This run uses the ASAP7 PDK with modified .lib files. The gates' delay, capacitance and power values were changed, so the results differ from those of the original ASAP7. The other PDK files (.lef, .gds, wire RC) are unchanged.

[config.mk]
export PLATFORM = asap7
export DESIGN_NAME = prog_loader
export DESIGN_NICKNAME = d
export VERILOG_FILES = /design/src/rtl/risc_pkg.sv /design/src/rtl/prog_loader.sv
export SDC_FILE = /design/constraint.sdc
export NUM_CORES = 1
export LEC_CHECK = 0
export BUFFER_PORTS_ARGS = -buffer_cell BUFx3_ASAP7_75t_R
export CAP_MARGIN = 25
export CORE_ASPECT_RATIO = 0.9
export CORE_MARGIN = 2
export CORE_UTILIZATION = 26
export CORNER = TC
export CTS_BUF_LIST = BUFx4_ASAP7_75t_R
export DETAILED_ROUTE_END_ITERATION = 10
export GPL_TIMING_DRIVEN = 1
export PLACE_DENSITY = 0.47
export SYNTH_ARGS = -nofsm -noshare
export SYNTH_HDL_FRONTEND = slang
export SYNTH_SLANG_ARGS = --single-unit
export TC_NLDM_LIB_FILES = /design/modified/asap7sc7p5t_AO_RVT_TT_nldm_211120.lib /design/modified/asap7sc7p5t_INVBUF_RVT_TT_nldm_220122.lib /design/modified/asap7sc7p5t_OA_RVT_TT_nldm_211120.lib /design/modified/asap7sc7p5t_SIMPLE_RVT_TT_nldm_211120.lib /design/modified/asap7sc7p5t_SEQ_RVT_TT_nldm_220123.lib
export TNS_END_PERCENT = 30
[constraint.sdc]
# times in ps, capacitances in fF
create_clock -name clk -period 360 [get_ports clk]
set_clock_uncertainty 20 [all_clocks]
set_input_delay 72 -clock clk [delete_from_list [all_inputs] [get_ports clk]]
set_output_delay 72 -clock clk [all_outputs]
set_load 2 [all_outputs]
[src/rtl/risc_pkg.sv]
// Shared defaults and FSM encoding for the program loader.
// No ports: imported by prog_loader.
package risc_pkg;

  localparam int RISC_ADDR_W = 5;
  localparam int RISC_DATA_W = 8;

  typedef enum logic [1:0] {
    ST_LOAD  = 2'd0,
    ST_DRAIN = 2'd1,
    ST_RUN   = 2'd2,
    ST_DONE  = 2'd3
  } ld_state_t;

endpackage

[src/rtl/prog_loader.sv]
// Streams a program into CPU memory, releases the CPU, and
// watches it until halt or a cycle-limit timeout.
// Ports: clk, rst (sync, active-low); s_valid/s_data/s_last/
// s_ready byte stream; mem_we/mem_addr/mem_wdata CPU memory
// write; cpu_rst/cpu_halt/cpu_pc CPU control; done/halt_pc/
// cycles/timeout run result.
module prog_loader
  import risc_pkg::*;
#(
  parameter int ADDR_W     = RISC_ADDR_W,
  parameter int DATA_W     = RISC_DATA_W,
  parameter int MAX_CYCLES = 1000
) (
  input  logic              clk,
  input  logic              rst,
  input  logic              s_valid,
  input  logic [DATA_W-1:0] s_data,
  input  logic              s_last,
  output logic              s_ready,
  output logic              mem_we,
  output logic [ADDR_W-1:0] mem_addr,
  output logic [DATA_W-1:0] mem_wdata,
  output logic              cpu_rst,
  input  logic              cpu_halt,
  input  logic [ADDR_W-1:0] cpu_pc,
  output logic              done,
  output logic [ADDR_W-1:0] halt_pc,
  output logic [15:0]       cycles,
  output logic              timeout
);

  localparam logic [ADDR_W-1:0] ADDR_MAX = '1;
  localparam logic [15:0] CYC_LAST = 16'(MAX_CYCLES - 1);

  ld_state_t         state_q, state_d;
  logic              s_ready_q, s_ready_d;
  logic              mem_we_q, mem_we_d;
  logic [ADDR_W-1:0] mem_addr_q, mem_addr_d;
  logic [DATA_W-1:0] mem_wdata_q, mem_wdata_d;
  logic              cpu_rst_q, cpu_rst_d;
  logic              done_q, done_d;
  logic [ADDR_W-1:0] halt_pc_q, halt_pc_d;
  logic [15:0]       cycles_q, cycles_d;
  logic              timeout_q, timeout_d;
  logic [ADDR_W-1:0] wr_cnt_q, wr_cnt_d;
  logic              accept;

  // s_ready_q is only ever high in LOAD, so this also
  // gates out any stream activity in the other states.
  assign accept = s_valid && s_ready_q;

  always_comb begin
    state_d     = state_q;
    s_ready_d   = s_ready_q;
    mem_we_d    = 1'b0;
    mem_addr_d  = mem_addr_q;
    mem_wdata_d = mem_wdata_q;
    cpu_rst_d   = cpu_rst_q;
    done_d      = done_q;
    halt_pc_d   = halt_pc_q;
    cycles_d    = cycles_q;
    timeout_d   = timeout_q;
    wr_cnt_d    = wr_cnt_q;
    unique case (state_q)
      ST_LOAD: begin
        s_ready_d = 1'b1;
        cpu_rst_d = 1'b1;
        if (accept) begin
          mem_we_d    = 1'b1;
          mem_addr_d  = wr_cnt_q;
          mem_wdata_d = s_data;
          // saturate rather than wrap at the top address
          if (wr_cnt_q != ADDR_MAX)
            wr_cnt_d = wr_cnt_q + 1'b1;
          if (s_last || wr_cnt_q == ADDR_MAX) begin
            state_d   = ST_DRAIN;
            s_ready_d = 1'b0;
          end
        end
      end
      ST_DRAIN: begin
        state_d   = ST_RUN;
        cpu_rst_d = 1'b0;
        cycles_d  = '0;
      end
      ST_RUN: begin
        if (cpu_halt) begin
          state_d   = ST_DONE;
          done_d    = 1'b1;
          halt_pc_d = cpu_pc;
          timeout_d = 1'b0;
        end else if (cycles_q == CYC_LAST) begin
          state_d   = ST_DONE;
          done_d    = 1'b1;
          halt_pc_d = cpu_pc;
          timeout_d = 1'b1;
          cpu_rst_d = 1'b1;
        end else begin
          cycles_d = cycles_q + 16'd1;
        end
      end
      ST_DONE: begin
      end
      default: state_d = ST_LOAD;
    endcase
  end

  always_ff @(posedge clk) begin
    if (!rst) begin
      state_q     <= ST_LOAD;
      s_ready_q   <= 1'b0;
      mem_we_q    <= 1'b0;
      mem_addr_q  <= '0;
      mem_wdata_q <= '0;
      cpu_rst_q   <= 1'b1;
      done_q      <= 1'b0;
      halt_pc_q   <= '0;
      cycles_q    <= '0;
      timeout_q   <= 1'b0;
      wr_cnt_q    <= '0;
    end else begin
      state_q     <= state_d;
      s_ready_q   <= s_ready_d;
      mem_we_q    <= mem_we_d;
      mem_addr_q  <= mem_addr_d;
      mem_wdata_q <= mem_wdata_d;
      cpu_rst_q   <= cpu_rst_d;
      done_q      <= done_d;
      halt_pc_q   <= halt_pc_d;
      cycles_q    <= cycles_d;
      timeout_q   <= timeout_d;
      wr_cnt_q    <= wr_cnt_d;
    end
  end

  assign s_ready   = s_ready_q;
  assign mem_we    = mem_we_q;
  assign mem_addr  = mem_addr_q;
  assign mem_wdata = mem_wdata_q;
  assign cpu_rst   = cpu_rst_q;
  assign done      = done_q;
  assign halt_pc   = halt_pc_q;
  assign cycles    = cycles_q;
  assign timeout   = timeout_q;

endmodule

[asap7_excerpts/config.mk]
# Excerpt of asap7/config.mk
# The design's config.mk overrides what is set with ?=.
export DONT_USE_CELLS          = *x1p*_ASAP7* *xp*_ASAP7*
export DONT_USE_CELLS          += SDF* ICG*
export IO_PLACER_H             ?= M4
export IO_PLACER_V             ?= M5
export MIN_ROUTING_LAYER       ?= M2
export MIN_CLK_ROUTING_LAYER   ?= M4
export MAX_ROUTING_LAYER       ?= M7
[asap7_excerpts/tech.lef]
# Excerpt of asap7/lef/asap7_tech_1x_201209.lef
LAYER M1
  TYPE ROUTING ;
  DIRECTION VERTICAL ;
  PITCH 0.036 ;
  WIDTH 0.018 ;
END M1
LAYER M2
  TYPE ROUTING ;
  DIRECTION HORIZONTAL ;
  WIDTH 0.018 ;
  PITCH 0.045 0.036 ;
END M2
LAYER M3
  TYPE ROUTING ;
  DIRECTION VERTICAL ;
  PITCH 0.036 ;
  WIDTH 0.018 ;
END M3
LAYER M4
  TYPE ROUTING ;
  DIRECTION HORIZONTAL ;
  PITCH 0.048 ;
  WIDTH 0.024 ;
END M4
LAYER M5
  TYPE ROUTING ;
  DIRECTION VERTICAL ;
  PITCH 0.048 ;
  WIDTH 0.024 ;
END M5
LAYER M6
  TYPE ROUTING ;
  DIRECTION HORIZONTAL ;
  PITCH 0.064 ;
  WIDTH 0.032 ;
END M6
LAYER M7
  TYPE ROUTING ;
  DIRECTION VERTICAL ;
  PITCH 0.064 ;
  WIDTH 0.032 ;
  TYPE ROUTING ;
  DIRECTION VERTICAL ;
END M7
# Excerpt of asap7/lef/asap7sc7p5t_28_R_1x_220121a.lef
SITE asap7sc7p5t
  CLASS CORE ;
  SIZE 0.054 BY 0.270 ;
END asap7sc7p5t
[asap7_excerpts/setRC.tcl]
# Excerpt of asap7/setRC.tcl
# kohm/um and fF/um, for estimates until the routed wires are extracted.
set_layer_rc -layer M2 -resistance 4.62311E-02 -capacitance 1.84542E-01
set_layer_rc -layer M3 -resistance 3.63251E-02 -capacitance 1.53955E-01
set_layer_rc -layer M4 -resistance 2.03083E-02 -capacitance 1.89434E-01
set_layer_rc -layer M5 -resistance 1.93005E-02 -capacitance 1.71593E-01
set_layer_rc -layer M6 -resistance 1.18619E-02 -capacitance 1.76146E-01
set_layer_rc -layer M7 -resistance 1.25311E-02 -capacitance 1.47030E-01
set_wire_rc -signal -resistance 3.23151E-02 -capacitance 1.73323E-01
set_wire_rc -clock -resistance 5.13971E-02 -capacitance 1.44549E-01
[asap7_excerpts/modified/cells.lib]
/* Modified .lib (not the original ASAP7 values) */
/* An excerpt, not the whole library; the values are the modified ones that the flow read. It holds,
   for a selection of cell families, the type with the most total area after synthesis (run 1). Some
   cells of the worst setup path after layout (run 1) are included. Delay tables are given for some
   arcs of that path, cut to the rows and columns near its slews and loads. Of an arc's conditions,
   only those that set its delay on the path are kept. Further tables are examples, with their first
   few index points only. All files have the units and conditions of the first. Everything else is
   left out. */
/* /design/modified/asap7sc7p5t_AO_RVT_TT_nldm_211120.lib (modified) */
library (asap7sc7p5t_AO_RVT_TT_nldm_211120) {
  delay_model : table_lookup;
  capacitive_load_unit (1,ff);
  leakage_power_unit : "1pW";
  time_unit : "1ps";
  voltage_unit : "1V";
  nom_voltage : 0.7;
  lu_table_template (delay_template_7x7_x1) {
    variable_1 : input_net_transition;
    variable_2 : total_output_net_capacitance;
  }
  cell (AO21x1_ASAP7_75t_R) {
    area : 0.08748;
    pin (Y) {
      direction : output;
      function : "(A1 * A2) + (B)";
      timing () {
        related_pin : "A1";
        timing_sense : positive_unate;
        timing_type : combinational;
        cell_rise (delay_template_7x7_x1) {
          index_1 ("10, 20");
          index_2 ("0.72, 1.44, 2.88");
          values ( \
            "24.9459, 29.5349, 37.8699", \
            "27.801, 32.3948, 40.7467" \
          );
        }
      }
    }
    pin (A1) {
      direction : input;
      capacitance : 0.695031;
      rise_capacitance : 0.695031;
      fall_capacitance : 0.684349;
    }
    pin (A2) {
      direction : input;
      capacitance : 0.712525;
      rise_capacitance : 0.712525;
      fall_capacitance : 0.712012;
    }
    pin (B) {
      direction : input;
      capacitance : 0.713421;
      rise_capacitance : 0.705637;
      fall_capacitance : 0.713421;
    }
  }
  cell (AOI21x1_ASAP7_75t_R) {
    area : 0.11664;
    leakage_power () {
      value : 143.464;
    }
    pin (Y) {
      direction : output;
      function : "(!A1 * !B) + (!A2 * !B)";
    }
    pin (A1) {
      direction : input;
      capacitance : 1.39065;
      rise_capacitance : 1.37354;
      fall_capacitance : 1.39065;
    }
    pin (A2) {
      direction : input;
      capacitance : 1.20411;
      rise_capacitance : 1.20411;
      fall_capacitance : 1.20308;
    }
    pin (B) {
      direction : input;
      capacitance : 1.41796;
      rise_capacitance : 1.41796;
      fall_capacitance : 1.4155;
    }
  }
}
/* /design/modified/asap7sc7p5t_INVBUF_RVT_TT_nldm_220122.lib (modified) */
library (asap7sc7p5t_INVBUF_RVT_TT_nldm_211120) {
  lu_table_template (delay_template_7x7_x1) {
    variable_1 : input_net_transition;
    variable_2 : total_output_net_capacitance;
  }
  power_lut_template (power_template_7x7_x1) {
    variable_1 : input_transition_time;
    variable_2 : total_output_net_capacitance;
  }
  cell (BUFx2_ASAP7_75t_R) {
    area : 0.0729;
    leakage_power () {
      value : 113.234;
    }
    pin (Y) {
      direction : output;
      function : "A";
    }
    pin (A) {
      direction : input;
      capacitance : 0.667849;
      rise_capacitance : 0.667849;
      fall_capacitance : 0.667787;
    }
  }
  cell (BUFx3_ASAP7_75t_R) {
    area : 0.08748;
    pin (Y) {
      direction : output;
      function : "A";
      timing () {
        related_pin : "A";
        timing_sense : positive_unate;
        timing_type : combinational;
        cell_rise (delay_template_7x7_x1) {
          index_1 ("20, 40, 80");
          index_2 ("1.44, 2.88, 5.76");
          values ( \
            "24.6832, 27.5524, 32.6228", \
            "31.0088, 33.9635, 39.1187", \
            "39.5468, 42.6623, 47.8653" \
          );
        }
      }
    }
    pin (A) {
      direction : input;
      capacitance : 0.786987;
      rise_capacitance : 0.786987;
      fall_capacitance : 0.786957;
    }
  }
  cell (BUFx6f_ASAP7_75t_R) {
    area : 0.1458;
    pin (Y) {
      direction : output;
      function : "A";
      timing () {
        related_pin : "A";
        timing_sense : positive_unate;
        timing_type : combinational;
        cell_rise (delay_template_7x7_x1) {
          index_1 ("10, 20, 40, 80");
          index_2 ("2.88, 5.76");
          values ( \
            "19.8681, 22.792", \
            "23.8679, 26.78", \
            "29.8995, 32.9007", \
            "38.1238, 41.266" \
          );
        }
      }
    }
    pin (A) {
      direction : input;
      capacitance : 1.50359;
      rise_capacitance : 1.50211;
      fall_capacitance : 1.50359;
    }
  }
  cell (INVx1_ASAP7_75t_R) {
    area : 0.04374;
    leakage_power () {
      value : 65.9949;
    }
    pin (Y) {
      direction : output;
      function : "!A";
      timing () {
        related_pin : "A";
        timing_sense : negative_unate;
        timing_type : combinational;
        cell_rise (delay_template_7x7_x1) {
          index_1 ("5, 10");
          index_2 ("0.72, 1.44");
          values ( \
            "12.6401, 18.0095", \
            "15.9198, 21.2571" \
          );
        }
      }
      internal_power () {
        related_pin : "A";
        rise_power (power_template_7x7_x1) {
          index_1 ("5, 10, 20");
          index_2 ("0.72, 1.44, 2.88");
          values ( \
            "0.0875347, 0.089825, 0.0913723", \
            "0.0836906, 0.0858514, 0.086513", \
            "0.0823428, 0.0837086, 0.0864238" \
          );
        }
      }
    }
    pin (A) {
      direction : input;
      capacitance : 0.60133;
      rise_capacitance : 0.60133;
      fall_capacitance : 0.601058;
    }
  }
}
/* /design/modified/asap7sc7p5t_OA_RVT_TT_nldm_211120.lib (modified) */
library (asap7sc7p5t_OA_RVT_TT_nldm_211120) {
  lu_table_template (delay_template_7x7_x1) {
    variable_1 : input_net_transition;
    variable_2 : total_output_net_capacitance;
  }
  power_lut_template (power_template_7x7_x1) {
    variable_1 : input_transition_time;
    variable_2 : total_output_net_capacitance;
  }
  cell (OA211x2_ASAP7_75t_R) {
    area : 0.11664;
    leakage_power () {
      value : 136.264;
    }
    pin (Y) {
      direction : output;
      function : "(A1 * B * C) + (A2 * B * C)";
      timing () {
        related_pin : "C";
        timing_sense : positive_unate;
        timing_type : combinational;
        when : "(A1 * !A2 * B)";
        cell_rise (delay_template_7x7_x1) {
          index_1 ("10, 20, 40");
          index_2 ("1.44, 2.88");
          values ( \
            "32.2601, 36.9951", \
            "34.3806, 39.1053", \
            "38.0762, 42.8189" \
          );
        }
      }
      internal_power () {
        related_pin : "C";
        when : "(!A1 * A2 * B)";
        rise_power (power_template_7x7_x1) {
          index_1 ("5, 10, 20");
          index_2 ("1.44, 2.88, 5.76");
          values ( \
            "0.124067, 0.128142, 0.133349", \
            "0.122767, 0.126934, 0.132499", \
            "0.121842, 0.125689, 0.130919" \
          );
        }
      }
    }
    pin (A1) {
      direction : input;
      capacitance : 0.605234;
      rise_capacitance : 0.599073;
      fall_capacitance : 0.605234;
    }
    pin (A2) {
      direction : input;
      capacitance : 0.640966;
      rise_capacitance : 0.640647;
      fall_capacitance : 0.640966;
    }
    pin (B) {
      direction : input;
      capacitance : 0.488327;
      rise_capacitance : 0.488327;
      fall_capacitance : 0.480561;
    }
    pin (C) {
      direction : input;
      capacitance : 0.501523;
      rise_capacitance : 0.501523;
      fall_capacitance : 0.490861;
    }
  }
}
/* /design/modified/asap7sc7p5t_SIMPLE_RVT_TT_nldm_211120.lib (modified) */
library (asap7sc7p5t_SIMPLE_RVT_TT_nldm_211120) {
  lu_table_template (delay_template_7x7_x1) {
    variable_1 : input_net_transition;
    variable_2 : total_output_net_capacitance;
  }
  cell (AND3x1_ASAP7_75t_R) {
    area : 0.08748;
    leakage_power () {
      value : 128.973;
    }
    pin (Y) {
      direction : output;
      function : "(A * B * C)";
    }
    pin (A) {
      direction : input;
      capacitance : 0.548472;
      rise_capacitance : 0.547865;
      fall_capacitance : 0.548472;
    }
    pin (B) {
      direction : input;
      capacitance : 0.514304;
      rise_capacitance : 0.514304;
      fall_capacitance : 0.503224;
    }
    pin (C) {
      direction : input;
      capacitance : 0.51363;
      rise_capacitance : 0.51363;
      fall_capacitance : 0.501528;
    }
  }
  cell (AND5x1_ASAP7_75t_R) {
    area : 0.11664;
    pin (Y) {
      direction : output;
      function : "(A * B * C * D * E)";
      timing () {
        related_pin : "E";
        timing_sense : positive_unate;
        timing_type : combinational;
        cell_rise (delay_template_7x7_x1) {
          index_1 ("20, 40, 80");
          index_2 ("5.76, 11.52");
          values ( \
            "67.0009, 91.9479", \
            "69.7068, 94.6734", \
            "74.0352, 99.0548" \
          );
        }
      }
    }
    pin (A) {
      direction : input;
      capacitance : 0.479372;
      rise_capacitance : 0.477595;
      fall_capacitance : 0.479372;
    }
    pin (B) {
      direction : input;
      capacitance : 0.434926;
      rise_capacitance : 0.434926;
      fall_capacitance : 0.424991;
    }
    pin (C) {
      direction : input;
      capacitance : 0.434063;
      rise_capacitance : 0.434063;
      fall_capacitance : 0.423044;
    }
    pin (D) {
      direction : input;
      capacitance : 0.435401;
      rise_capacitance : 0.435401;
      fall_capacitance : 0.423398;
    }
    pin (E) {
      direction : input;
      capacitance : 0.469672;
      rise_capacitance : 0.469672;
      fall_capacitance : 0.456737;
    }
  }
  cell (NAND2x1_ASAP7_75t_R) {
    area : 0.08748;
    leakage_power () {
      value : 97.622;
    }
    pin (Y) {
      direction : output;
      function : "(!A) + (!B)";
      timing () {
        related_pin : "A";
        timing_sense : negative_unate;
        timing_type : combinational;
        cell_rise (delay_template_7x7_x1) {
          index_1 ("5, 10, 20");
          index_2 ("0.72, 1.44, 2.88");
          values ( \
            "15.3581, 19.7451, 28.3017", \
            "17.8969, 22.4279, 30.956", \
            "23.311, 27.7567, 36.3904" \
          );
        }
      }
    }
    pin (A) {
      direction : input;
      capacitance : 0.871361;
      rise_capacitance : 0.871361;
      fall_capacitance : 0.839494;
    }
    pin (B) {
      direction : input;
      capacitance : 0.871491;
      rise_capacitance : 0.870182;
      fall_capacitance : 0.871491;
    }
  }
  cell (NOR2x1_ASAP7_75t_R) {
    area : 0.08748;
    leakage_power () {
      value : 63.1884;
    }
    pin (Y) {
      direction : output;
      function : "(!A * !B)";
    }
    pin (A) {
      direction : input;
      capacitance : 1.05143;
      rise_capacitance : 1.01193;
      fall_capacitance : 1.05143;
    }
    pin (B) {
      direction : input;
      capacitance : 1.06804;
      rise_capacitance : 1.06804;
      fall_capacitance : 1.06545;
    }
  }
  cell (NOR3x1_ASAP7_75t_R) {
    area : 0.16038;
    pin (Y) {
      direction : output;
      function : "(!A * !B * !C)";
      timing () {
        related_pin : "C";
        timing_sense : negative_unate;
        timing_type : combinational;
        cell_rise (delay_template_7x7_x1) {
          index_1 ("10, 20");
          index_2 ("1.44, 2.88");
          values ( \
            "19.6784, 26.5578", \
            "22.5698, 29.4774" \
          );
        }
      }
    }
    pin (A) {
      direction : input;
      capacitance : 1.38163;
      rise_capacitance : 1.38163;
      fall_capacitance : 1.3784;
    }
    pin (B) {
      direction : input;
      capacitance : 1.34212;
      rise_capacitance : 1.28832;
      fall_capacitance : 1.34212;
    }
    pin (C) {
      direction : input;
      capacitance : 1.29696;
      rise_capacitance : 1.23748;
      fall_capacitance : 1.29696;
    }
  }
  cell (OR3x1_ASAP7_75t_R) {
    area : 0.08748;
    leakage_power () {
      value : 105.702;
    }
    pin (Y) {
      direction : output;
      function : "(A) + (B) + (C)";
      timing () {
        related_pin : "A";
        timing_sense : positive_unate;
        timing_type : combinational;
        cell_rise (delay_template_7x7_x1) {
          index_1 ("5, 10, 20");
          index_2 ("0.72, 1.44");
          values ( \
            "15.4335, 18.9834", \
            "17.3773, 20.9205", \
            "20.7123, 24.2641" \
          );
        }
      }
    }
    pin (A) {
      direction : input;
      capacitance : 0.63883;
      rise_capacitance : 0.63883;
      fall_capacitance : 0.636565;
    }
    pin (B) {
      direction : input;
      capacitance : 0.597307;
      rise_capacitance : 0.585082;
      fall_capacitance : 0.597307;
    }
    pin (C) {
      direction : input;
      capacitance : 0.597616;
      rise_capacitance : 0.584251;
      fall_capacitance : 0.597616;
    }
  }
}
/* /design/modified/asap7sc7p5t_SEQ_RVT_TT_nldm_220123.lib (modified) */
library (asap7sc7p5t_SEQ_RVT_TT_nldm_220123) {
  lu_table_template (delay_template_7x7) {
    variable_1 : input_net_transition;
    variable_2 : total_output_net_capacitance;
  }
  power_lut_template (passive_power_template_7x1) {
    variable_1 : input_transition_time;
  }
  cell (DFFHQNx1_ASAP7_75t_R) {
    area : 0.2916;
    leakage_power () {
      value : 282.577;
    }
    pin (QN) {
      direction : output;
      function : "IQN";
      timing () {
        related_pin : "CLK";
        timing_sense : non_unate;
        timing_type : rising_edge;
        cell_fall (delay_template_7x7) {
          index_1 ("10, 20, 40");
          index_2 ("1.44, 2.88");
          values ( \
            "65.9818, 76.4607", \
            "70.1056, 80.5824", \
            "77.1988, 87.6734" \
          );
        }
      }
    }
    pin (CLK) {
      direction : input;
      capacitance : 0.469989;
      rise_capacitance : 0.469722;
      fall_capacitance : 0.469989;
      internal_power () {
        when : "(!D * !QN)";
        fall_power (passive_power_template_7x1) {
          index_1 ("5, 10");
          values ( \
            "0.482023, 0.47914" \
          );
        }
      }
    }
    pin (D) {
      direction : input;
      capacitance : 0.553234;
      rise_capacitance : 0.553234;
      fall_capacitance : 0.550149;
    }
    ff (IQN,IQNN) {
      clocked_on : "CLK";
      next_state : "!D";
    }
  }
}
(results with the modified .lib)
# Cells and area after synthesis (run 1), for the excerpt's cell types
[synth_cells_by_type] cell_type="DFFHQNx1" count=46 area_um2=13.414
[synth_cells_by_type] cell_type="OA211x2" count=28 area_um2=3.266
[synth_cells_by_type] cell_type="INVx1" count=49 area_um2=2.143
[synth_cells_by_type] cell_type="NAND2x1" count=21 area_um2=1.837
[synth_cells_by_type] cell_type="OR3x1" count=13 area_um2=1.137
[synth_cells_by_type] cell_type="AOI21x1" count=9 area_um2=1.050
[synth_cells_by_type] cell_type="AO21x1" count=11 area_um2=0.962
[synth_cells_by_type] cell_type="AND3x1" count=7 area_um2=0.612
[synth_cells_by_type] cell_type="BUFx2" count=8 area_um2=0.583
[synth_cells_by_type] cell_type="NOR2x1" count=5 area_um2=0.437
[synth_cells_by_type] cell_type="NOR3x1" count=2 area_um2=0.321
[synth_cells_by_type] cell_type="AND5x1" count=2 area_um2=0.233
[synth_cells_by_type] cell_type="BUFx6f" count=1 area_um2=0.146
[synth_cells_by_type] cell_type="BUFx3" count=1 area_um2=0.087
[synth_cells_by_type] cell_type="types not in the excerpt (13)" count=48 area_um2=5.016
[synth_cells_by_type] cell_type="all cells" count=251 area_um2=31.245

# Cell delays on the worst setup path of the routed design (run 1)
# Extracted parasitics: loads include the wires, and delays are computed at the effective capacitance, not at the whole load.
[layout_path_start] kind="flip-flop to flip-flop" launch_clock_arrival_ps=72.9
[layout_path_arcs] cell_type="DFFHQNx1" arc="CLK -> QN" edge_in_out="rise -> fall" wire_delay_in_ps=0.0 input_slew_ps=34.3 load_cap_fF=2.42 arc_delay_ps=82.2
[layout_path_arcs] cell_type="BUFx3" arc="A -> Y" edge_in_out="fall -> fall" wire_delay_in_ps=0.2 input_slew_ps=40.8 load_cap_fF=1.42 arc_delay_ps=34.3
[layout_path_arcs] cell_type="NOR3x1" arc="C -> Y" edge_in_out="fall -> rise" wire_delay_in_ps=0.1 input_slew_ps=11.0 load_cap_fF=1.55 arc_delay_ps=20.5
[layout_path_arcs] cell_type="AND5x1" arc="E -> Y" edge_in_out="rise -> rise" wire_delay_in_ps=0.1 input_slew_ps=31.5 load_cap_fF=1.63 arc_delay_ps=50.7
[layout_path_arcs] cell_type="BUFx3" arc="A -> Y" edge_in_out="rise -> rise" wire_delay_in_ps=0.1 input_slew_ps=25.6 load_cap_fF=2.54 arc_delay_ps=28.6
[layout_path_arcs] cell_type="AO21x2" arc="A1 -> Y" edge_in_out="rise -> rise" wire_delay_in_ps=0.1 input_slew_ps=14.8 load_cap_fF=3.60 arc_delay_ps=38.4
[layout_path_arcs] cell_type="BUFx6f" arc="A -> Y" edge_in_out="rise -> rise" wire_delay_in_ps=0.4 input_slew_ps=30.0 load_cap_fF=4.38 arc_delay_ps=28.3
[layout_path_arcs] cell_type="AO21x1" arc="A1 -> Y" edge_in_out="rise -> rise" wire_delay_in_ps=0.5 input_slew_ps=14.0 load_cap_fF=0.61 arc_delay_ps=25.4
[layout_path_arcs] cell_type="OA211x2" arc="C -> Y" edge_in_out="rise -> rise" wire_delay_in_ps=0.0 input_slew_ps=14.1 load_cap_fF=0.59 arc_delay_ps=30.3
[layout_path_end] arrival_ps=413.0 required_ps=398.9 slack_ps=-14.1

(results with the modified .lib)
==> run_results.csv, run 1 <==
group,metric,value,unit
synthesis,synth.avg_cell_area,0.124,um^2
outcome,outcome,"finished with violations",
global_routing,globalRouteOverflowTotal,0,
worst_hold_path,hp-start,"s_data[1]",
sta,fin_crit_sh,1.04,
worst_hold_path,holdCritPathClass,"in -> reg",
global_routing,grt_pass1_vias,2292,
route,wl,796,um
cts,clk_latency,73,ps
floorplan,ios,57,
run,cap_violations,0,
critical_path,startpoint_type,"register",
cts,cts_buffers,5,
power,comb_power_share,0.175,
power,intPower,0.000170,W
critical_path,path_delay_family,"compound AO/OA/AOI/OAI gates",
final_layout,n_antenna_cell,0,
cts,cts_tree,"done",
power,p_per_area,5950,nW/um^2
global_routing,grt_use_total,0.0425,
critical_path,rr_startpoint,"cycles[2]",
sta,hold_viol_final,0,
route,vias_per_cell,5.94,
synthesis,yosysWarnings,1,
cts,clock_sinks,46,
placement,io_buffers,56,
critical_path,cp.buffers_inverters,3,
final_layout,mostFrequentLayoutCells,"95 x BUFx3, 45 x INVx1, 45 x DFFHQNx1, 28 x OA211x2, 20 x NAND2x1",
placement,gp_congestion,0.529,
power,ir_drop,1.63,mV
sta,finalSetupViolations,16,
route,drcViolationCount,0,
power,p_sw_frac,0.333,
critical_path,cp.arrival,413,ps
floorplan,fp-row-count,37,
floorplan,initial_core_util,0.272,
synthesis,syn_inst,251,
route,vias,2518,
final_layout,finalInstanceArea,42.7,um^2
critical_path,rrSetupSlack,-14,ps
cts,cts_max_level,2,
critical_path,crit_chain,"BUFx3 > NOR3x1 > AND5x1 > BUFx3 > AO21x2 > BUFx6f > AO21x1 > OA211x2",
placement,dpl_cell_area,41.1,um^2
power,p_leak,46.8,nW
final_layout,nFillCells,623,
route,first_iter_violations,44,
critical_path,cpPeakStageDelay,82,ps
floorplan,die_y,14.4,um
critical_path,critPathCaptureType,"register",
synthesis,synth.area.top_cells,"DFFHQNx1 43%, OA211x2 10%, INVx1 6.9%",
sta,slew_headroom,0.753,
route,wl_m3,344,um
critical_path,reg2reg_depth,8,
critical_path,cp_max_fo,5,
global_routing,grt_pass1_wl,1220,um
power,seqPwrFrac,0.543,
critical_path,criticalPathCategory,"reg -> reg",
power,switching_power,0.0000847,W
sta,tightest_slew,79.0,ps
worst_hold_path,holdPathEnd,"mem_wdata[1]",
outcome,violations,"negative setup slack",
floorplan,die_x,15.6,um
sta,tns,-144,ps
final_layout,final_nets,367,
synthesis,synth_cell_type_count,27,
route,wl_m2,358,um
synthesis,ys_seq_elements,46,
synthesis,netlist.area_leader.share,0.429,
route,ant_nets,0,
sta,rsz0062_at_grt,"true",
critical_path,cp_slowest_cell,"DFFHQNx1",
synthesis,yosysSeqAreaShare,0.429,
floorplan,dieArea,224,um^2
placement,dp_hpwl,604,um
sta,period_needed,374,ps
critical_path,worstPathRequired,399,ps
critical_path,r2r-end,"halt_pc[2]",
final_layout,layout_commonest_cell,"BUFx3",
sta,fin_ws,-14.1,ps
cts,root_buffer,"BUFx4",
sta,slew_viol_final,0,
route,firstDrtPassIters,4,
synthesis,syn-num-nets,269,
critical_path,cp_common_cell,"BUFx3",
global_routing,grt_max_degree,20,
power,power.share.clock,0.282,
cts,cts.path.max_buffers,2,
route,wl_m4,66,um
cts,path_clk_slew,34,ps
final_layout,final_cell_count_no_fill,424,
synthesis,synth_top_cell_by_area,"DFFHQNx1",
placement,dp.cells,410,
synthesis,synthesis.area,31.2,um^2
final_layout,layout-drive-gt1-share,0.480,
final_layout,synthToLayoutAreaGrowth,36.8,%
worst_hold_path,hold_depth,2,
route,wl_per_cell,1.88,um
sta,max_clock_freq,2670,MHz
floorplan,core-area,115,um^2
synthesized netlist by cell type (all sizes together):
master / count
AND2: 5
AND3: 7
AND4: 6
AND5: 2
AO21: 13
AO221: 1
AO32: 3
AOI21: 9
BUF: 11
DFFHQN: 46
INV: 51
NAND2: 21
NAND3: 1
NOR2: 5
NOR3: 2
OA21: 10
OA211: 28
OAI21: 6
OR2: 3
OR3: 13
OR4: 3
OR5: 5
power groups by stage:
stage / sequential [W] / combinational [W] / clock, W
global placement: 0.000144 / 0.0000445 / 0
finish: 0.000138 / 0.0000446 / 0.0000718
detailed placement: 0.000144 / 0.0000445 / 0
global route: 0.000138 / 0.0000478 / 0.0000783
CTS: 0.000138 / 0.0000451 / 0.0000741
floorplan: 0.000144 / 0.0000288 / 0
registers in the layout (all words and copies together), names as in the netlist:
register / count
cpu_rst: 1
cycles: 16
done: 1
halt_pc: 5
mem_addr: 5
mem_wdata: 8
mem_we: 1
s_ready: 1
state_q: 2
timeout: 1
wr_cnt_q: 5
layout make-up:
class / instances / area, um^2 / area share
Inverter: 51 / 2.33 / 0.0546
Sequential cell: 46 / 13.4 / 0.314
Multi-Input combinational cell: 143 / 14.8 / 0.345
Tap cell: 74 / 2.16 / 0.0505
Timing Repair Buffer: 102 / 9.30 / 0.218
Clock inverter: 3 / 0.248 / 0.00580
Clock buffer: 5 / 0.510 / 0.0119
how the worst max path moves through the flow:
| stage | endpoint | start | slack, ps | cells after the start |
|---|---|---|---|---|
| global route | cycles[14] | cycles[1] | -25 | 6 |
| finish | halt_pc[2] | cycles[2] | -14 | 8 |
| global placement | cycles[14] | cycles[0] | -17 | 6 |
| detailed placement | cycles[14] | cycles[0] | -18 | 6 |
| CTS | cycles[14] | cycles[1] | -22 | 6 |
| floorplan | cycles[13] | cycles[0] | -37 | 6 |
stage by stage:
stage,hold slack [ps],total power (W),worst slack [ps],utilization
after CTS,4.80,0.000257,-21.7,0.369
after global routing,1.96,0.000265,-25.1,0.372
final,7.58,0.000255,-14.1,0.372
after floorplan,52.9,0.000173,-37.3,-
after detailed placement,53.8,0.000188,-17.9,0.357
after global placement,52.9,0.000188,-16.5,0.357
kinds of logic (layout without fill, tap and decap cells):
kind of cell	after synthesis	count (layout)	share of synthesized area
AO/OA/AOI/OAI	70	70	0.246
buffers and inverters	62	161	0.102
flip-flops	46	46	0.429
AND/OR/NAND/NOR	73	73	0.222
what timing repair did:
item	4_1_cts	5_1_grt
endpoints found under the setup margin	13	27
hold buffers	0	0
setup buffers	4	1
cloned	0	1
pin swaps	11	16
hold endpoints to repair	0	0
gates resized for setup	6	8
metal layers:
metal  up-vias  part of all wire  global-route usage
M1        1054                 -                   -
M2        1326              0.45              0.0985
M3         109              0.43              0.0763
M4          29             0.083              0.0211
M5           0             0.033              0.0122
M6           0                 0                   0
M7           -                 0                   0
(Power assumes the default switching activity.)
==> run 2: changes to the inputs <==
--- a/config.mk
+++ b/config.mk
@@ -15,6 +15,7 @@
 export DETAILED_ROUTE_END_ITERATION = 10
 export GPL_TIMING_DRIVEN = 1
 export PLACE_DENSITY = 0.47
+export SKIP_CTS_REPAIR_TIMING = 1
 export SYNTH_ARGS = -nofsm -noshare
 export SYNTH_HDL_FRONTEND = slang
 export SYNTH_SLANG_ARGS = --single-unit
(results with the modified .lib)
==> run_results.csv, run 2 (synthesis results as in run 1) <==
group,metric,value,unit
outcome,outcome,"finished with violations",
outcome,violations,"negative setup slack",
power,ir_drop,1.47,mV
worst_hold_path,hp-start,"s_data[1]",
sta,whs,7.62,ps
route,firstDrtPassIters,4,
placement,dp.cells,410,
route,wl,786,um
floorplan,die_x,15.6,um
critical_path,rrSetupSlack,-23,ps
sta,slew_headroom,0.717,
floorplan,core-area,115,um^2
global_routing,globalRouteOverflowTotal,0,
global_routing,grt_pass1_vias,2238,
global_routing,grt_use_total,0.0418,
placement,dp_hpwl,604,um
route,wl_m4,69,um
critical_path,cp_max_fo,7,
sta,rsz0062_at_grt,"true",
cts,cts_tree,"done",
final_layout,finalInstanceArea,42.2,um^2
critical_path,startpoint_type,"register",
sta,fin_ws,-23.4,ps
cts,cts.path.max_buffers,2,
final_layout,final_cell_count_no_fill,419,
cts,clock_sinks,46,
sta,tns,-145,ps
floorplan,dieArea,224,um^2
floorplan,ios,57,
floorplan,fp-row-count,37,
final_layout,n_antenna_cell,0,
sta,slew_viol_final,0,
route,vias,2501,
floorplan,initial_core_util,0.272,
route,ant_nets,0,
final_layout,synthToLayoutAreaGrowth,35.0,%
cts,clk_latency,73,ps
final_layout,layout-drive-gt1-share,0.464,
route,wl_m3,339,um
critical_path,cp.arrival,418,ps
placement,place_ws,-17.9,ps
placement,gp_congestion,0.529,
sta,hold_viol_final,0,
global_routing,grt_max_degree,20,
route,first_iter_violations,55,
final_layout,largest_reg_flops,16,
power,p_per_area,6020,nW/um^2
worst_hold_path,holdPathEnd,"mem_wdata[1]",
final_layout,final_nets,362,
floorplan,die_y,14.4,um
cts,root_buffer,"BUFx4",
sta,period_needed,383,ps
critical_path,criticalPathCategory,"reg -> reg",
cts,cts_max_level,2,
global_routing,grt_pass1_wl,1200,um
sta,finalSetupViolations,19,
route,vias_per_cell,5.97,
placement,dpl_cell_area,41.1,um^2
critical_path,worstPathRequired,394,ps
worst_hold_path,holdCritPathClass,"in -> reg",
route,drcViolationCount,0,
run,cap_violations,0,
sta,tightest_slew,90.4,ps
route,wl_per_cell,1.88,um
worst_hold_path,hold_depth,2,
final_layout,mostFrequentLayoutCells,"91 x BUFx3, 47 x INVx1, 45 x DFFHQNx1, 28 x OA211x2, 21 x NAND2x1",
sta,fin_crit_sh,1.07,
power,p_leak,45.7,nW
critical_path,r2r-end,"cycles[14]",
critical_path,rr_startpoint,"cycles[0]",
final_layout,layout_commonest_cell,"BUFx3",
placement,io_buffers,56,
route,wl_m2,350,um
critical_path,reg2reg_depth,6,
critical_path,critPathCaptureType,"register",
sta,max_clock_freq,2610,MHz
cts,path_clk_slew,34,ps
cts,cts_buffers,5,
[run 2: critical path: stages (launching register included)]
cell and delay (ps):
DFFHQNx2 87, OR5x1 64, OR4x2 73, BUFx6f 34
OR3x1 34, AO21x1 35, AOI21x1 19
[run 2: cell type report]
class                           instances  area [um^2]
Multi-Input combinational cell        143         14.7
Timing Repair Buffer                   97         8.84
Clock inverter                          3        0.248
Fill cell                             622         72.7
Tap cell                               74         2.16
Sequential cell                        46         13.4
Clock buffer                            5        0.510
Inverter                               51         2.29
[run 2: power breakdown]
group	switching [W]	internal, W
registers	0.00000418	0.000134
logic	0.0000260	0.0000180
clock network	0.0000540	0.0000177
[run 2: worst max-delay path by stage]
| stage | startpoint | to | slack, ps | depth (start not counted) |
|---|---|---|---|---|
| after CTS | cycles[0] | cycles[14] | -31 | 6 |
| after global routing | cycles[0] | cycles[14] | -33 | 6 |
| after detailed placement | cycles[0] | cycles[14] | -18 | 6 |
| after global placement | cycles[0] | cycles[14] | -17 | 6 |
| final | cycles[0] | cycles[14] | -23 | 6 |
| after floorplan | cycles[0] | cycles[13] | -37 | 6 |
[run 2: metal layers]
layer	vias up	share of wire	GRT usage
M6	0	0	0
M3	118	0.43	0.0734
M2	1310	0.45	0.0985
M5	0	0.033	0.0122
M4	29	0.088	0.0211
M7	-	0	0
M1	1044	-	-
[run 2: through the flow]
step / power (W) / util
6_report: 0.000254 / 0.367
3_5_place_dp: 0.000188 / 0.357
5_1_grt: 0.000264 / 0.367
4_1_cts: 0.000257 / 0.364
3_3_place_gp: 0.000188 / 0.357
2_1_floorplan: 0.000173 / -
==> run 3: changes to the inputs <==
--- a/config.mk
+++ b/config.mk
@@ -14,8 +14,9 @@
 export CTS_BUF_LIST = BUFx4_ASAP7_75t_R
 export DETAILED_ROUTE_END_ITERATION = 10
 export GPL_TIMING_DRIVEN = 1
-export PLACE_DENSITY = 0.47
+export PLACE_DENSITY = 0.45
 export SKIP_CTS_REPAIR_TIMING = 1
+export SKIP_LAST_GASP = 1
 export SYNTH_ARGS = -nofsm -noshare
 export SYNTH_HDL_FRONTEND = slang
 export SYNTH_SLANG_ARGS = --single-unit
==> constraint.sdc (replaced) <==
# times in ps, capacitances in fF
create_clock -name clk -period 423 [get_ports clk]
set_clock_uncertainty 20 [all_clocks]
set_input_delay 84.6 -clock clk [delete_from_list [all_inputs] [get_ports clk]]
set_output_delay 84.6 -clock clk [all_outputs]
set_load 2 [all_outputs]
(results with the modified .lib)
==> run_results.csv, run 3 (synthesis results as in run 1) <==
group,metric,value,unit
outcome,outcome,"finished, final reports clean",
cts,clk_latency,74,ps
placement,dp_hpwl,581,um
sta,slew_headroom,0.598,
floorplan,ios,57,
critical_path,criticalPathCategory,"reg -> reg",
sta,period_needed,409,ps
critical_path,worstSetupEndpoint,"cycles[14]",
final_layout,nFillCells,593,
route,firstDrtPassIters,2,
critical_path,rrSetupSlack,14,ps
critical_path,startpoint_type,"register",
placement,place_ws,21.0,ps
final_layout,n_antenna_cell,0,
sta,fin_crit_sh,0.966,
power,p_leak,40.3,nW
critical_path,reg2reg_depth,6,
final_layout,layout_commonest_cell,"BUFx3",
final_layout,largest_reg_flops,16,
route,top_layer,"M5",
sta,slew_viol_final,0,
sta,rsz0062_at_grt,"false",
sta,fin_ws,14.4,ps
critical_path,cp_max_fo,15,
global_routing,grt_pass1_wl,1190,um
final_layout,synthToLayoutAreaGrowth,26.1,%
power,power.share.clock,0.285,
global_routing,grt_max_degree,25,
critical_path,critPathCaptureType,"register",
cts,clock_sinks,46,
floorplan,initial_core_util,0.272,
floorplan,fp-row-count,37,
power,seqPwrFrac,0.549,
final_layout,final_nets,335,
global_routing,globalRouteOverflowTotal,0,
floorplan,die_x,15.6,um
route,wl_m3,330,um
cts,cts_tree,"done",
sta,tns,0,ps
route,wl_per_cell,1.95,um
power,ir_drop,1.24,mV
placement,io_buffers,56,
floorplan,dieArea,224,um^2
route,vias_per_cell,6.20,
placement,gp_congestion,0.519,
route,first_iter_violations,34,
route,wl_m2,330,um
route,ant_nets,0,
power,comb_power_share,0.166,
final_layout,mostFrequentLayoutCells,"69 x BUFx3, 49 x INVx1, 46 x DFFHQNx1, 28 x OA211x2, 21 x NAND2x1",
sta,tightest_slew,129,ps
critical_path,rr_startpoint,"state_q[0]",
critical_path,cp.arrival,442,ps
sta,max_clock_freq,2450,MHz
sta,hold_viol_final,0,
worst_hold_path,holdCritPathClass,"in -> reg",
critical_path,critPathLaunch,"state_q[0]",
final_layout,final_cell_count_no_fill,392,
cts,cts.path.max_buffers,2,
cts,cts_max_level,2,
route,wl_m4,75,um
route,drcViolationCount,0,
route,wl,765,um
critical_path,worstPathRequired,456,ps
placement,dp.cells,384,
power,p_sw_frac,0.332,
power,switching_power,0.0000712,W
cts,cts_buffers,5,
final_layout,final_util,0.343,
cts,path_clk_slew,35,ps
critical_path,r2r-end,"cycles[14]",
route,vias,2429,
global_routing,grt_use_total,0.0413,
final_layout,layout-drive-gt1-share,0.403,
floorplan,die_y,14.4,um
floorplan,core-area,115,um^2
sta,finalSetupViolations,0,
power,p_per_area,5450,nW/um^2
run,cap_violations,0,
power,intPower,0.000143,W
global_routing,grt_pass1_vias,2249,
cts,root_buffer,"BUFx4",
-- run 3: changes by cell type in the layout (fill, tap and decap cells not counted), sizes merged --
cell and change:
BUF -27
-- run 3: worst min-delay path by stage --
| stage | start | endpoint | slack, ps | depth (start not counted) |
|---|---|---|---|---|
| floorplan | done | done | 53 | 1 |
| global placement | done | done | 55 | 1 |
| detailed placement | done | done | 55 | 1 |
| CTS | s_data[0] | mem_wdata[0] | 17 | 2 |
| global route | s_data[5] | mem_wdata[5] | 13 | 2 |
| finish | s_data[0] | mem_wdata[0] | 19 | 2 |
-- run 3: worst max-delay path: stages, from the launching register on --
cell and delay [ps]:
DFFHQNx1 85, INVx1 36, OR3x1 53, AO21x2 79, BUFx3 51, AO21x1 38
AOI21x1 19
-- run 3: layer usage --
layer	vias to the layer above	track usage
M1	990	-
M2	1277	0.0957
M5	0	0.0130
M7	-	0
M4	36	0.0230
M3	126	0.0715
M6	0	0
-- run 3: final cells by class --
type	instances	area (um^2)	share of cell area
Inverter	51	2.26	0.0573
Multi-Input combinational cell	143	14.6	0.371
Timing Repair Buffer	70	6.18	0.157
Clock buffer	5	0.510	0.0129
Sequential cell	46	13.4	0.340
Clock inverter	3	0.248	0.00629
Tap cell	74	2.16	0.0548
-- run 3: per-stage QoR --
stage / total power (W) / cell area [um^2] / hold WS, ps
2_1_floorplan: 0.000147 / 31.2 / 52.9
3_3_place_gp: 0.000159 / 38.7 / 55.1
4_1_cts: 0.000218 / 39.4 / 16.6
6_report: 0.000215 / 39.4 / 18.9
5_1_grt: 0.000224 / 39.4 / 13.0
3_5_place_dp: 0.000159 / 38.7 / 55.3
-- run 3: power by group through the flow --
stage | Sequential (W) | Combinational, W | Clock (W)
floorplan | 0.000123 | 0.0000245 | 0
global placement | 0.000123 | 0.0000365 | 0
detailed placement | 0.000123 | 0.0000363 | 0
CTS | 0.000118 | 0.0000365 | 0.0000634
global route | 0.000118 | 0.0000384 | 0.0000677
finish | 0.000118 | 0.0000357 | 0.0000611
